### src/rtl/uart_pkg.sv
// Shared types and constants for the byte UART engine.
// Used by the top-level TX path and the RX core.
package uart_pkg;

  localparam int UART_DATA_BITS = 8;
  localparam int UART_MIN_CPB   = 4;

  typedef enum logic [2:0] {
    TX_IDLE,
    TX_START,
    TX_DATA,
    TX_STOP,
    TX_DONE
  } tx_state_t;

  typedef enum logic [2:0] {
    RX_IDLE,
    RX_START,
    RX_DATA,
    RX_STOP,
    RX_BREAK
  } rx_state_t;

endpackage

### src/rtl/uart_rx_core.sv
// UART receiver: 2-FF input synchroniser, falling-edge start
// detection, mid-bit sampling and stop-bit framing check.
module uart_rx_core #(
  parameter int CPB_W = 32
) (
  input  logic             aclk,
  input  logic             areset,
  input  logic [CPB_W-1:0] cpb_eff,
  input  logic             uart_rx,
  output logic             rx_valid,
  output logic [7:0]       rx_data
);
  import uart_pkg::*;

  logic             rx_m;
  logic             rx_s;
  logic             rx_p;
  rx_state_t        st;
  rx_state_t        st_n;
  logic [CPB_W-1:0] cnt;
  logic [CPB_W-1:0] cnt_n;
  logic [CPB_W-1:0] cpb;
  logic [CPB_W-1:0] cpb_n;
  logic [2:0]       bit_i;
  logic [2:0]       bit_n;
  logic [7:0]       sh;
  logic [7:0]       sh_n;
  logic [7:0]       data_q;
  logic [7:0]       data_n;
  logic             vld_n;
  logic             bit_end;
  logic             half_end;

  assign bit_end  = (cnt == cpb - CPB_W'(1));
  assign half_end = (cnt == (cpb >> 1) - CPB_W'(1));

  always_comb begin
    st_n   = st;
    cnt_n  = bit_end ? '0 : cnt + 1'b1;
    cpb_n  = cpb;
    bit_n  = bit_i;
    sh_n   = sh;
    data_n = data_q;
    vld_n  = 1'b0;
    unique case (st)
      RX_IDLE: begin
        cnt_n = '0;
        if (rx_p && !rx_s) begin
          cpb_n = cpb_eff;
          st_n  = RX_START;
        end
      end
      RX_START: begin
        cnt_n = cnt + 1'b1;
        if (half_end) begin
          cnt_n = '0;
          bit_n = '0;
          // A line back high at mid-start is a glitch.
          st_n  = rx_s ? RX_IDLE : RX_DATA;
        end
      end
      RX_DATA: begin
        if (bit_end) begin
          sh_n = {rx_s, sh[7:1]};
          if (bit_i == 3'(UART_DATA_BITS - 1))
            st_n = RX_STOP;
          else
            bit_n = bit_i + 1'b1;
        end
      end
      RX_STOP: begin
        if (bit_end) begin
          if (rx_s) begin
            data_n = sh;
            vld_n  = 1'b1;
            st_n   = RX_IDLE;
          end else begin
            st_n = RX_BREAK;
          end
        end
      end
      RX_BREAK: begin
        cnt_n = '0;
        if (rx_s) st_n = RX_IDLE;
      end
      default: st_n = RX_IDLE;
    endcase
  end

  always_ff @(posedge aclk) begin
    if (areset) begin
      rx_m     <= 1'b1;
      rx_s     <= 1'b1;
      rx_p     <= 1'b1;
      st       <= RX_IDLE;
      cnt      <= '0;
      cpb      <= CPB_W'(UART_MIN_CPB);
      bit_i    <= '0;
      sh       <= '0;
      data_q   <= '0;
      rx_valid <= 1'b0;
    end else begin
      rx_m     <= uart_rx;
      rx_s     <= rx_m;
      rx_p     <= rx_s;
      st       <= st_n;
      cnt      <= cnt_n;
      cpb      <= cpb_n;
      bit_i    <= bit_n;
      sh       <= sh_n;
      data_q   <= data_n;
      rx_valid <= vld_n;
    end
  end

  assign rx_data = data_q;

endmodule

### src/rtl/uart_engine_core.sv
// Full-duplex 8N1/8N2 byte UART with runtime bit period.
// TX FSM lives here; the receiver is in uart_rx_core.
module uart_engine_core #(
  parameter int CPB_W = 32
) (
  input  logic             aclk,
  input  logic             areset,
  input  logic [CPB_W-1:0] uart_cpb_reg,
  input  logic             uart_stp_reg,
  input  logic             data_tx_start_i,
  input  logic [7:0]       uart_tx_data_i,
  output logic             data_sent_o,
  output logic             rx_received_o,
  output logic [7:0]       rx_received_data_o,
  input  logic             uart_rx,
  output logic             uart_tx
);
  import uart_pkg::*;

  logic [CPB_W-1:0] cpb_eff;
  tx_state_t        tx_st;
  tx_state_t        tx_st_n;
  logic [CPB_W-1:0] tx_cnt;
  logic [CPB_W-1:0] tx_cnt_n;
  logic [CPB_W-1:0] tx_cpb;
  logic [CPB_W-1:0] tx_cpb_n;
  logic [2:0]       tx_bit;
  logic [2:0]       tx_bit_n;
  logic [7:0]       tx_data;
  logic [7:0]       tx_data_n;
  logic             tx_two;
  logic             tx_two_n;
  logic             tx_stp2;
  logic             tx_stp2_n;
  logic             tx_line;
  logic             tx_line_n;
  logic             tx_sent;
  logic             tx_sent_n;
  logic             tx_end;

  assign cpb_eff = (uart_cpb_reg < CPB_W'(UART_MIN_CPB))
                 ? CPB_W'(UART_MIN_CPB) : uart_cpb_reg;
  assign tx_end  = (tx_cnt == tx_cpb - CPB_W'(1));

  always_comb begin
    tx_st_n   = tx_st;
    tx_cnt_n  = tx_end ? '0 : tx_cnt + 1'b1;
    tx_cpb_n  = tx_cpb;
    tx_bit_n  = tx_bit;
    tx_data_n = tx_data;
    tx_two_n  = tx_two;
    tx_stp2_n = tx_stp2;
    tx_line_n = 1'b1;
    tx_sent_n = 1'b0;
    unique case (tx_st)
      TX_IDLE: begin
        tx_cnt_n = '0;
        if (data_tx_start_i) begin
          tx_data_n = uart_tx_data_i;
          tx_two_n  = uart_stp_reg;
          tx_cpb_n  = cpb_eff;
          tx_st_n   = TX_START;
        end
      end
      TX_START: begin
        if (tx_end) begin
          tx_bit_n = '0;
          tx_st_n  = TX_DATA;
        end
      end
      TX_DATA: begin
        if (tx_end) begin
          if (tx_bit == 3'(UART_DATA_BITS - 1)) begin
            tx_stp2_n = 1'b0;
            tx_st_n   = TX_STOP;
          end else begin
            tx_bit_n = tx_bit + 1'b1;
          end
        end
      end
      TX_STOP: begin
        if (tx_end) begin
          if (tx_two && !tx_stp2)
            tx_stp2_n = 1'b1;
          else
            tx_st_n = TX_DONE;
        end
      end
      TX_DONE: tx_st_n = TX_IDLE;
      default: tx_st_n = TX_IDLE;
    endcase
    // Line and pulse are registered from the next state.
    if (tx_st_n == TX_START)
      tx_line_n = 1'b0;
    else if (tx_st_n == TX_DATA)
      tx_line_n = tx_data_n[tx_bit_n];
    tx_sent_n = (tx_st_n == TX_DONE);
  end

  always_ff @(posedge aclk) begin
    if (areset) begin
      tx_st   <= TX_IDLE;
      tx_cnt  <= '0;
      tx_cpb  <= CPB_W'(UART_MIN_CPB);
      tx_bit  <= '0;
      tx_data <= '0;
      tx_two  <= 1'b0;
      tx_stp2 <= 1'b0;
      tx_line <= 1'b1;
      tx_sent <= 1'b0;
    end else begin
      tx_st   <= tx_st_n;
      tx_cnt  <= tx_cnt_n;
      tx_cpb  <= tx_cpb_n;
      tx_bit  <= tx_bit_n;
      tx_data <= tx_data_n;
      tx_two  <= tx_two_n;
      tx_stp2 <= tx_stp2_n;
      tx_line <= tx_line_n;
      tx_sent <= tx_sent_n;
    end
  end

  assign uart_tx     = tx_line;
  assign data_sent_o = tx_sent;

  uart_rx_core #(
    .CPB_W (CPB_W)
  ) u_rx (
    .aclk     (aclk),
    .areset   (areset),
    .cpb_eff  (cpb_eff),
    .uart_rx  (uart_rx),
    .rx_valid (rx_received_o),
    .rx_data  (rx_received_data_o)
  );

endmodule

### config.mk
export PLATFORM = asap7
export DESIGN_NAME = uart_engine_core
export DESIGN_NICKNAME = d
export VERILOG_FILES = /design/src/rtl/uart_pkg.sv /design/src/rtl/uart_rx_core.sv /design/src/rtl/uart_engine_core.sv
export SDC_FILE = /design/constraint.sdc
export NUM_CORES = 1
export LEC_CHECK = 0
export BUFFER_PORTS_ARGS = -buffer_cell BUFx2_ASAP7_75t_R
export CORE_UTILIZATION = 30
export CORNER = TC
export DETAILED_ROUTE_END_ITERATION = 8
export GPL_ROUTABILITY_DRIVEN = 0
export GPL_TIMING_DRIVEN = 0
export PLACE_DENSITY_LB_ADDON = 0.08
export SYNTH_ARGS = -nofsm -noshare
export SYNTH_HDL_FRONTEND = slang
export SYNTH_SLANG_ARGS = --single-unit
### constraint.sdc
# times in ps, capacitances in fF
create_clock -name aclk -period 790 [get_ports aclk]
set_input_delay 0 -clock aclk [delete_from_list [all_inputs] [get_ports aclk]]
set_output_delay 0 -clock aclk [all_outputs]
set_load 2 [all_outputs]
---- After elaboration in Yosys (flattened, before gate mapping) ----
Index checks and enable logic that the tools add are counted.
storage, ports and cells
  output and inout port bits .............. 11
  input port bits ......................... 45
  logic and storage cells ................. 114
  register bits after elaboration ......... 172
operators by class
  equal/unequal tests ..................... 26
  reductions and logical operators ........ 18
  multiplexer cells ....................... 40
  $add $sub $neg .......................... 7
  $lt $le $gt $ge ......................... 2
  bitwise gates (word level) .............. 2
operators with widths
  kind                     count
  $eq A32 B32 Y1           3
  $mux W32                 3
  $add A32 B1 Y32 const B  2
  $pmux W32 S2             1
  $sub A32 B1 Y32 const B  2
  $mux W3                  19
  $lt A32 B3 Y1 const B    1
  $sub A31 B1 Y32 const B  1
  $mux W8                  2
  $eq A3 B2 Y1 const B     5
  $pmux W3 S5              1
  $eq A3 B3 Y1 const B     4
  $ne A2 B1 Y1 const B     6
  $pmux W3 S2              2
  $pmux W3 S4              1
  $ne A2 B2 Y1 const B     5
  $eq A3 B1 Y1 const B     3
  $mux W1                  8
  $add A3 B1 Y3 const B    2
  $logic_not A3 Y1         2
  $reduce_and A2 Y1        3
  $reduce_and A6 Y1        1
  $reduce_or A3 Y1         2
  $reduce_and A5 Y1        1
  other kinds (11)         15

---- Depth between registers and ports, before layout ----
Gate-level depths: netlist (run 1).
  depth after elaboration ................. 8
  gate-level depth with buffers ........... 15
  depth with buffers taken out ............ 11

---- Modules after synthesis ----
Synthesis (run 1) repeated with hierarchy kept, for this count alone.
second synthesis, totals
  cell total of the unflattened synthesis .. 1304
  area, all modules ....................... 167.408 um2
by module, submodules not included
  module            sequential area each (um2)  times used  area each (um2)  cells an instance
  uart_rx_core      26.244                      1           92.816           734
  uart_engine_core  23.620                      1           74.591           570

---- Worst setup path after synthesis (run 1) ----
No wires, ideal clock.
  kind .................................... reg2reg
  start ................................... register tx_cnt[2]
  end ..................................... register tx_cnt[31]
  slack ................................... 188.9 ps
  stages on the path, launching flop included .. 12
  required time ........................... 772.7 ps
  clock period less this slack ............ 601.1 ps
  library setup time ...................... 17.3 ps
  arrival time ............................ 583.8 ps
  buffers on the path ..................... 0
  cell sequence ........................... DFFHQNx1 -> OR5x1 -> OR5x1 -> OR5x1 -> OR5x1 -> OR5x1 -> OR4x1 -> OR3x1 -> OR2x2 -> OR3x1 -> XOR2x2 -> AND2x2
between the ends
  word-level cells in the longest chain between the ends .. 2
  elaborated cells on any way between the ends .. 3
  classes of those cells .................. 1 x add/sub; 1 x eq/ne; 1 x reduce/logical
ends and longest elaborated chain
  what                                                                     line                     source
  start: declaration                                                       uart_engine_core.sv:23   logic [CPB_W-1:0] tx_cnt;
  start signal: assignment                                                 uart_engine_core.sv:113  tx_cnt <= tx_cnt_n;
  parallel branches: the longest is 2 deep, another holds $add A32 B1 Y32  n/a
Several ways; the timed one is not identified.
A chain may end at the register's enable or synchronous reset.

---- Final worst setup path (run 1) ----
Same ends and word-level chain as after synthesis.

==> results.tsv, run 1 <==
metric	value	unit
library cells used by synthesis	35	
clk sinks	171	
Netlist Area Pre-Place	162	um^2
Worst Hold Depth	4	
pin count of the biggest net entering global routing	17	
buffer and inverter count on the worst path	0	
Top Layer Used	M5	
die area	638	um^2
global router's overall resource usage	8.22	%
dominant synthesized flop cell	DFFHQNx1_ASAP7_75t_R	
delay-heaviest family, CP	simple AND/OR/NAND/NOR gates	
transition time of the tightest slew-check pin	88.5	ps
routed length on M2	2.02	mm
number of instances in the synthesized netlist	1279	
final core area utilization	35.6	%
depth of the worst register-to-register path	11	
synthesized netlist net count	1324	
via count	12600	
status	complete, no violations	
Routed wire per std cell	2.56	um
final cycle utilization of the critical path	80.4	%
Final setup violation count	0	
leading post-synthesis cells by cell area	DFFHQNx1_ASAP7_75t_R 31%, XNOR2x2_ASAP7_75t_R 8.7%, NAND2x1_ASAP7_75t_R 7.2%	
clock root buffer	BUFx8_ASAP7_75t_R	
Die Span Y	25.3	um
port bufs	55	
unrepaired setup endpoints after global routing	no	
Reg clk slew, reported paths	13	ps
type of the most critical hold path	primary input to flip-flop	
area share of the largest cell type after synthesis	30.7	%
dpl hpwl	3.22	mm
Hold Violations, Final	0	
count of state elements after synthesis	171	
initial core utilization	30.4	%
largest driver fanout on the critical path	5	
Synth area leader	DFFHQNx1_ASAP7_75t_R	
count of standard-cell rows	85	
R2R Path End	tx_cnt[31]$_SDFF_PP0_	
GR Overflow Total	0	
Chip Width	25.3	um
number of buffers on the longest clock path	2	
deepest level of the CTS H-tree	4	
Post CTS Setup Buffer Count	0	
TritonCTS Buffers	17	
end point of the worst hold path	u_rx.cpb[2]$_SDFFE_PP1P_	
share of synthesized flip-flops with an asynchronous set or reset	0	%
Worst Setup End Kind	flip-flop	
final number of max-transition violations	0	
Final min period	636	ps
share of cells above drive strength 1	44.1	%
antenna cell count	0	
peak supply drop	1.74	mV
synth cell count leaders	171 x DFFHQNx1_ASAP7_75t_R, 134 x NAND2x1_ASAP7_75t_R, 115 x AND3x1_ASAP7_75t_R	
most numerous cell in the Yosys netlist	DFFHQNx1_ASAP7_75t_R	
Hold Startpoint	areset	
number of nets in the finished design	1558	
worst slew slack as a fraction of its limit	72.4	%
vias in the first global route	11400	
worst path required time	857	ps
total of max-cap violations	0	
post-synthesis average cell area	0.127	um^2
Seq/Total Area, Yosys	30.7	%
routed vias/inst	7.42	
global-route wire length before repair	6.45	mm
crit-path max cell delay	69	ps
slowest stage cell, crit path	OR5x1_ASAP7_75t_R	
DRT antenna net count	0	
final total negative setup slack	0	ps
Layout Area Growth over Synthesis	17.0	%
clock tree from TritonCTS	done	
P_leak	180	nW
M3 routed wirelength	2.03	mm
maximum operating frequency	1570	MHz
most common cell type on the critical path	OR5x1_ASAP7_75t_R	
detailed-route wire length	4.34	mm
worst-case register-to-register setup slack	154	ps
startpoint type of the worst setup path	flip-flop	
Core Footprint	533	um^2
clock skew after layout	7.53	ps
# DRC	0	
reg-to-reg critical path startpoint	tx_cnt[2]$_SDFF_PP0_	
endpoint arrival time on the critical path	702	ps
Critical path origin	tx_cnt[2]$_SDFF_PP0_	
amount of wire on M4 after detailed routing	232	um
worst setup path class	flip-flop to flip-flop	
Power Density	4010	nW/um^2
number of placed I/O pins	56	
violation count after the first detailed-route iteration	247	
first-pass iteration count of the detailed router	6	
number of warnings issued by yosys	1	
critical path, cell by cell	OR5x1 > OR5x1 > OR5x1 > OR5x1 > OR5x1 > OR4x1 > OR3x1 > OR2x2 > OR3x1 > XOR2x2 > AND2x2	
insertion delay of the later-clocked pin in the worst-skew pair	83	ps
[final cells by class]
type	count	area, um^2
repair buffers	215	15.7
clock buffers	22	6.34
fillers	2599	343
inverters	81	3.54
well taps	170	4.96
multi-input cells	944	103
flip-flops and latches	171	49.9
plain buffers	83	6.07
clock inverters	7	0.671
[state kept, by name, indices dropped and copies added, names as in the netlist, 3 cells and up]
signal        cells
tx_cnt           32
tx_cpb           32
u_rx.cnt         32
u_rx.cpb         32
tx_data           8
u_rx.rx_data      8
u_rx.sh           8
tx_bit            3
tx_st             3
u_rx.bit_i        3
u_rx.st           3
[cells by family (layout without fill, tap and decap cells)]
group	Yosys count	count (layout)	synth area share, %
and+or+nand+nor	577	577	33.5
AOI/OAI and AO/OA	228	228	16.1
DFF	171	171	30.7
buffers and inverters	164	408	5.92
xor gates and xnor gates	138	138	13.6
adders and majority gates	1	1	0.0809
[cell usage in the layout, fill, tap and decap left out, types with 3 or more instances in the layout]
| cell | n |
|---|---|
| BUFx2_ASAP7_75t_R | 298 |
| DFFHQNx1_ASAP7_75t_R | 171 |
| NAND2x1_ASAP7_75t_R | 134 |
| AND3x1_ASAP7_75t_R | 115 |
| OA211x2_ASAP7_75t_R | 90 |
| XNOR2x2_ASAP7_75t_R | 88 |
| INVx1_ASAP7_75t_R | 81 |
| OR3x1_ASAP7_75t_R | 52 |
| AND4x1_ASAP7_75t_R | 50 |
| XOR2x2_ASAP7_75t_R | 50 |
| AND2x2_ASAP7_75t_R | 49 |
| NOR2x1_ASAP7_75t_R | 43 |
| AO21x1_ASAP7_75t_R | 41 |
| OR2x2_ASAP7_75t_R | 35 |
| OR4x1_ASAP7_75t_R | 34 |
| OAI21x1_ASAP7_75t_R | 30 |
| AND5x1_ASAP7_75t_R | 26 |
| OA21x2_ASAP7_75t_R | 24 |
| AOI21x1_ASAP7_75t_R | 20 |
| OR5x1_ASAP7_75t_R | 20 |
| BUFx16f_ASAP7_75t_R | 16 |
| NOR3x1_ASAP7_75t_R | 10 |
| NAND3x1_ASAP7_75t_R | 9 |
| AOI211x1_ASAP7_75t_R | 4 |
| AO32x1_ASAP7_75t_R | 3 |
| OAI22x1_ASAP7_75t_R | 3 |
| INVx6_ASAP7_75t_R | 3 |
| INVx3_ASAP7_75t_R | 3 |
[power breakdown]
group / leakage [nW] / internal, W / switching, W / total (W)
clock network: 10.8 / 0.000175 / 0.000115 / 0.000289
logic: 131 / 0.0000945 / 0.0000927 / 0.000187
registers: 37.8 / 0.000273 / 0.0000118 / 0.000285
[stage by stage]
step	cell area, um^2	hold slack [ps]	total power, W	std cells	worst slack, ps
global placement	171	28.9	0.000464	1504	159
detailed placement	171	28.1	0.000464	1504	155
global route	190	2.95	0.000784	1693	138
finish	190	5.83	0.000762	1693	154
floorplan	162	10.1	0.000434	1279	189
CTS	190	0.876	0.000767	1693	152
[routing by layer]
metal  track usage (%)  up-vias
M7                   0        -
M6                   0        0
M5                1.56        0
M4                2.00       44
M3                15.8      448
M2                20.7     7082
M1                   -     4990
[worst max-delay path by stage]
stage / endpoint / slack (ps) / cells after the start
floorplan: tx_cnt[31]$_SDFF_PP0_ / 189 / 11
global placement: tx_cnt[31]$_SDFF_PP0_ / 159 / 12
detailed placement: tx_cnt[31]$_SDFF_PP0_ / 155 / 12
CTS: tx_cnt[31]$_SDFF_PP0_ / 152 / 12
global route: u_rx.cnt[31]$_SDFF_PP0_ / 138 / 12
finish: tx_cnt[31]$_SDFF_PP0_ / 154 / 11
[timing repair]
action | 4_1_cts | 5_1_grt
endpoints found under the hold margin | 87 | 0
gates resized for setup | 0 | 0
hold buffers | 160 | 0
[worst min-delay path, stage by stage]
cell	delay, ps
BUFx2_ASAP7_75t_R	15
BUFx2_ASAP7_75t_R	21
BUFx2_ASAP7_75t_R	37
AO21x1_ASAP7_75t_R	26
Note: power is estimated with default switching activity, not from simulation.
==> run 2: changes to the inputs <==
==> constraint.sdc (replaced) <==
# times in ps, capacitances in fF
create_clock -name aclk -period 510 [get_ports aclk]
set_input_delay 0 -clock aclk [delete_from_list [all_inputs] [get_ports aclk]]
set_output_delay 0 -clock aclk [all_outputs]
set_load 2 [all_outputs]
==> run 2 against run 1 <==
  * The flow now finishes with violations (setup timing)
  * Register-to-register slack got worse by 170 ps
  * Worst hold slack improved by 0.90 ps
  * Critical path depth rose by 3
  * Die area did not move
  * Cell area rose by 7.6%
  * Sequential share of layout area fell by 1.8 points
  * Combinational power rose by 78%
  * Non-clock buffer count rose by 96
  * Clock skew fell by 0.62 ps
==> results.tsv, run 2 (synthesis results as in run 1) <==
metric	value	unit
status	finished with violations	
violated checks	setup timing	
Core Footprint	533	um^2
post-route setup slack	-13.7	ps
Reg clk slew, reported paths	15	ps
largest driver fanout on the critical path	10	
Power Density	5900	nW/um^2
final total negative setup slack	-26.4	ps
clock tree from TritonCTS	done	
final number of max-transition violations	0	
unrepaired setup endpoints after global routing	yes	
die area	638	um^2
dpl hpwl	3.24	mm
most frequent cells in the layout	277 x BUFx2_ASAP7_75t_R, 159 x DFFHQNx1_ASAP7_75t_R, 133 x NAND2x1_ASAP7_75t_R, 106 x AND3x1_ASAP7_75t_R, 91 x BUFx3_ASAP7_75t_R	
Fillers	2680	
GRT M3 Usage	16.5	%
total internal power	0.000846	W
depth of the worst register-to-register path	14	
global router's overall resource usage	8.48	%
final cycle utilization of the critical path	103	%
peak supply drop	2.06	mV
M3 routed wirelength	2.11	mm
worst-case register-to-register setup slack	-14	ps
pin count of the biggest net entering global routing	17	
maximum operating frequency	1910	MHz
Die Span Y	25.3	um
share of cells above drive strength 1	50.2	%
total net switching power	0.000359	W
number of buffers on the longest clock path	2	
# DRC	0	
final total power	0.00121	W
port bufs	55	
violation count after the first detailed-route iteration	240	
vias in the first global route	11900	
number of nets in the finished design	1654	
first-pass iteration count of the detailed router	4	
P_leak	206	nW
R2R Path End	uart_tx$_SDFF_PP1_	
TritonCTS Buffers	17	
part of the total power dissipated in combinational logic	27.5	%
Hold Startpoint	areset	
count of standard-cell rows	85	
insertion delay of the later-clocked pin in the worst-skew pair	82	ps
switching part of the total	29.8	%
most used routing layer in global routing	M2	
part of the power in the clock network	36.0	%
number of placed I/O pins	56	
GR Overflow Total	0	
transition time of the tightest slew-check pin	84.5	ps
Routed wire per std cell	2.50	um
reg-to-reg critical path startpoint	tx_cpb[3]$_SDFFE_PP0P_	
routed length on M2	2.08	mm
detailed-route wire length	4.48	mm
global-route wire length before repair	6.68	mm
worst slew slack as a fraction of its limit	73.6	%
share of power burned in registers	36.5	%
worst setup path class	flip-flop to flip-flop	
M2 track utilization from global routing	20.9	%
M4 routing resource usage after global routing	2.15	%
type of the most critical hold path	primary input to flip-flop	
amount of wire on M4 after detailed routing	223	um
Chip Width	25.3	um
Final min period	524	ps
Worst Setup End Kind	flip-flop	
routed vias/inst	7.29	
Hold Violations, Final	0	
Final setup violation count	6	
end point of the worst hold path	u_rx.cpb[2]$_SDFFE_PP1P_	
total of max-cap violations	0	
clock root buffer	BUFx8_ASAP7_75t_R	
most common cell after layout, fill and taps aside	BUFx2_ASAP7_75t_R	
via count	13100	
antenna cell count	0	
initial core utilization	30.4	%
Layout Area Growth over Synthesis	25.9	%
clk sinks	171	
deepest level of the CTS H-tree	4	
clock skew after layout	6.91	ps
DRT antenna net count	0	
worst path required time	582	ps
Worst Hold Depth	4	
startpoint type of the worst setup path	flip-flop	
endpoint arrival time on the critical path	596	ps
==> run 2: cell types whose count changed in the layout (fill, tap and decap cells not counted), sizes merged <==
cell,before,now
BUF,320,416
INV,88,89
CKINVDC,0,2
==> run 2: cell type report <==
| type | count | area, um^2 | share of cell area (%) |
|---|---|---|---|
| inverters | 81 | 3.54 | 1.73 |
| multi-input cells | 944 | 106 | 52.1 |
| flip-flops and latches | 171 | 50.0 | 24.5 |
| plain buffers | 78 | 7.01 | 3.43 |
| well taps | 170 | 4.96 | 2.43 |
| repair buffers | 316 | 25.1 | 12.3 |
| clock buffers | 22 | 5.80 | 2.84 |
| clock inverters | 10 | 1.43 | 0.699 |
==> run 2: power by group through the flow <==
stage | Sequential (W) | Combinational (W) | Clock [W]
6_report | 0.000440 | 0.000332 | 0.000433
3_3_place_gp | 0.000454 | 0.000271 | 0
2_1_floorplan | 0.000449 | 0.000229 | 0
5_1_grt | 0.000440 | 0.000347 | 0.000455
4_1_cts | 0.000440 | 0.000318 | 0.000441
3_5_place_dp | 0.000453 | 0.000270 | 0
==> run 2: critical path, cell delays in order (launching register included) <==
cell	delay, ps
DFFHQNx1_ASAP7_75t_R	62
BUFx3_ASAP7_75t_R	25
AND4x2_ASAP7_75t_R	41
AND5x2_ASAP7_75t_R	45
AND3x1_ASAP7_75t_R	32
XNOR2x2_ASAP7_75t_R	38
OR4x1_ASAP7_75t_R	38
OR4x1_ASAP7_75t_R	41
BUFx3_ASAP7_75t_R	24
OR2x2_ASAP7_75t_R	26
BUFx6f_ASAP7_75t_R	22
OAI21x1_ASAP7_75t_R	29
OR2x2_ASAP7_75t_R	32
AO31x2_ASAP7_75t_R	22
OA222x2_ASAP7_75t_R	34
==> run 2: timing repair <==
item,in CTS,in global routing
endpoints found under the setup margin,65,42
setup buffers,73,22
gates resized for setup,57,24
gates cloned,1,2
endpoints found under the hold margin,87,0
pin swaps,45,53
hold buffers,163,0
==> run 2: how the worst max path moves through the flow <==
| stage | cells past startpoint | endpoint | from |
|---|---|---|---|
| 3_5_place_dp | 12 | tx_cnt[31]$_SDFF_PP0_ | tx_cnt[1]$_SDFF_PP0_ |
| 3_3_place_gp | 12 | tx_cnt[31]$_SDFF_PP0_ | tx_cnt[1]$_SDFF_PP0_ |
| 2_1_floorplan | 12 | tx_cnt[31]$_SDFF_PP0_ | tx_cnt[1]$_SDFF_PP0_ |
| 6_report | 14 | uart_tx$_SDFF_PP1_ | tx_cpb[3]$_SDFFE_PP0P_ |
| 5_1_grt | 14 | uart_tx$_SDFF_PP1_ | tx_cpb[10]$_SDFFE_PP0P_ |
| 4_1_cts | 12 | u_rx.cnt[31]$_SDFF_PP0_ | u_rx.cnt[0]$_SDFF_PP0_ |
==> run 2: metrics by stage <==
stage / worst slack, ps / cells / utilization [%] / area, um^2 / hold WS [ps]
final: -13.7 / 1792 / 38.3 / 204 / 6.73
after global routing: -23.5 / 1792 / 38.3 / 204 / 2.80
after CTS: -19.7 / 1772 / 37.7 / 201 / 0.427
after detailed placement: -116 / 1504 / 32.5 / 173 / 27.5
after global placement: -113 / 1504 / 32.5 / 173 / 28.8
after floorplan: -82.7 / 1279 / - / 164 / 10.1
==> run 2: metal layers <==
layer / share of wire, % / vias up
M7: 0 / -
M6: 0 / 0
M5: 1.4 / 0
M4: 5.0 / 46
M3: 47 / 484
M2: 46 / 7352
M1: - / 5185
==> run 3: changes to the inputs <==
--- a/config.mk
+++ b/config.mk
@@ -11,7 +11,7 @@
 export DETAILED_ROUTE_END_ITERATION = 8
 export GPL_ROUTABILITY_DRIVEN = 0
 export GPL_TIMING_DRIVEN = 0
-export PLACE_DENSITY_LB_ADDON = 0.08
+export PLACE_DENSITY = 0.6
 export SYNTH_ARGS = -nofsm -noshare
 export SYNTH_HDL_FRONTEND = slang
 export SYNTH_SLANG_ARGS = --single-unit
==> run 3 against run 2 <==
  * The run still ends with setup timing unresolved
  * Utilization shrank 0.31 points
  * Fmax grew 0.99%
  * Final cell count shrank 0.28%
  * Clock power grew 7.2%
  * Count of clock-buffer cells in the layout shrank 2
  * Worst hold slack lost 1.3 ps
==> results.tsv, run 3 (synthesis results as in run 1) <==
metric	value	unit
Critical path origin	tx_cnt[4]$_SDFF_PP0_	
vias in the first global route	12000	
die area	638	um^2
via count	13300	
reg-to-reg critical path startpoint	tx_cnt[4]$_SDFF_PP0_	
violation count after the first detailed-route iteration	310	
peak supply drop	1.92	mV
worst setup path class	flip-flop to flip-flop	
antenna cell count	0	
count of standard-cell rows	85	
routed vias/inst	7.44	
deepest level of the CTS H-tree	4	
worst path required time	579	ps
most common cell after layout, fill and taps aside	BUFx2_ASAP7_75t_R	
post-route setup slack	-8.52	ps
clk sinks	171	
TritonCTS Buffers	17	
startpoint type of the worst setup path	flip-flop	
Power Density	6040	nW/um^2
number of cells in the design after placement	1504	
worst-case register-to-register setup slack	-9	ps
global-route wire length before repair	6.23	mm
Final min period	519	ps
most frequent cells in the layout	275 x BUFx2_ASAP7_75t_R, 158 x DFFHQNx1_ASAP7_75t_R, 134 x NAND2x1_ASAP7_75t_R, 109 x AND3x1_ASAP7_75t_R, 98 x BUFx3_ASAP7_75t_R	
insertion delay of the later-clocked pin in the worst-skew pair	85	ps
Chip Width	25.3	um
Hold Startpoint	uart_cpb_reg[0]	
largest driver fanout on the critical path	2	
Final setup violation count	3	
final cycle utilization of the critical path	102	%
unrepaired setup endpoints after global routing	yes	
Core Footprint	533	um^2
type of the most critical hold path	primary input to flip-flop	
Fillers	2511	
number of nets in the finished design	1649	
P_leak	203	nW
first-pass iteration count of the detailed router	4	
GR Overflow Total	0	
Routed wire per std cell	2.28	um
endpoint arrival time on the critical path	588	ps
Hold Violations, Final	0	
Layout Area Growth over Synthesis	24.9	%
maximum operating frequency	1930	MHz
Reg clk slew, reported paths	16	ps
clock skew after layout	9.52	ps
violated checks	setup timing	
Sequential Area	50.1	um^2
# DRC	0	
number of standard cells in the final layout excluding fillers	1787	
total of max-cap violations	0	
clock tree from TritonCTS	done	
status	finished with violations	
final number of max-transition violations	0	
DRT antenna net count	0	
global router's overall resource usage	7.66	%
transition time of the tightest slew-check pin	81.2	ps
Worst Setup End Kind	flip-flop	
dpl ws	-114	ps
number of buffers on the longest clock path	2	
worst slew slack as a fraction of its limit	74.6	%
initial core utilization	30.4	%
multi-input combinational cell area	105	um^2
pin count of the biggest net entering global routing	17	
clock root buffer	BUFx8_ASAP7_75t_R	
share of cells above drive strength 1	49.8	%
dpl hpwl	2.93	mm
port bufs	55	
number of placed I/O pins	56	
Die Span Y	25.3	um
detailed-route wire length	4.08	mm
-- run 3: changes by cell type in the layout (fill, tap and decap cells not counted), sizes merged --
| cell | change |
|---|---|
| INV | +2 |
| BUF | -7 |
-- run 3: metrics by stage --
step                utilization, %  hold slack (ps)  setup TNS [ps]  cell area (um^2)  power (W)
floorplan                        -             10.1            -376               164   0.000678
global placement              32.5             29.1           -1520               173   0.000717
detailed placement            32.5             29.1           -1666               173   0.000719
CTS                           37.8            0.251           -81.9               201    0.00122
global route                  38.0             1.84            -109               203    0.00125
finish                        38.0             5.48           -23.0               203    0.00122
-- run 3: worst paths after layout --
kind	endpoint	cells after the start
worst max-delay path	tx_cnt[31]$_SDFF_PP0_	11
worst min-delay path	tx_cpb[0]$_SDFFE_PP0P_	5
worst max register to register	tx_cnt[31]$_SDFF_PP0_	11
worst min register to register	u_rx.rx_s$_SDFF_PP1_	1
-- run 3: where the power goes --
group,switching (W),internal (W),leakage [nW]
Sequential,0.0000163,0.000423,38.5
Clock,0.000192,0.000272,11.3
Combinational,0.000152,0.000169,153
-- run 3: routing by layer --
layer | wire length, um | GRT usage (%)
M4 | 360 | 2.37
M5 | 72 | 1.67
M6 | 7 | 0.137
M2 | 1700 | 18.0
M7 | 0 | 0.0261
M3 | 1950 | 15.1
-- run 3: final cells by class --
type                            instances  share of cell area, %
Sequential cell                       171                   24.7
Clock inverter                         12                  0.813
Inverter                               81                   1.75
Buffer                                 74                   3.06
Timing Repair Buffer                  315                   12.2
Clock buffer                           20                   3.04
Multi-Input combinational cell        944                   52.0
Tap cell                              170                   2.45
-- run 3: critical path: stages (launching register included) --
cell	delay, ps
DFFHQNx1_ASAP7_75t_R	54
OR5x1_ASAP7_75t_R	55
OR5x1_ASAP7_75t_R	54
OR5x1_ASAP7_75t_R	54
OR5x1_ASAP7_75t_R	44
OR5x1_ASAP7_75t_R	49
OR4x1_ASAP7_75t_R	44
OR3x1_ASAP7_75t_R	35
OR2x2_ASAP7_75t_R	28
OR3x1_ASAP7_75t_R	34
XOR2x2_ASAP7_75t_R	35
AND2x2_ASAP7_75t_R	19
-- run 3: what timing repair did --
| item | 4_1_cts | 5_1_grt |
|---|---|---|
| setup endpoints to repair | 48 | 42 |
| resized for setup | 49 | 12 |
| gates cloned | 1 | 1 |
| hold buffers | 161 | 0 |
| setup buffers | 76 | 21 |
| hold endpoints to repair | 88 | 0 |
| pin swaps | 30 | 47 |
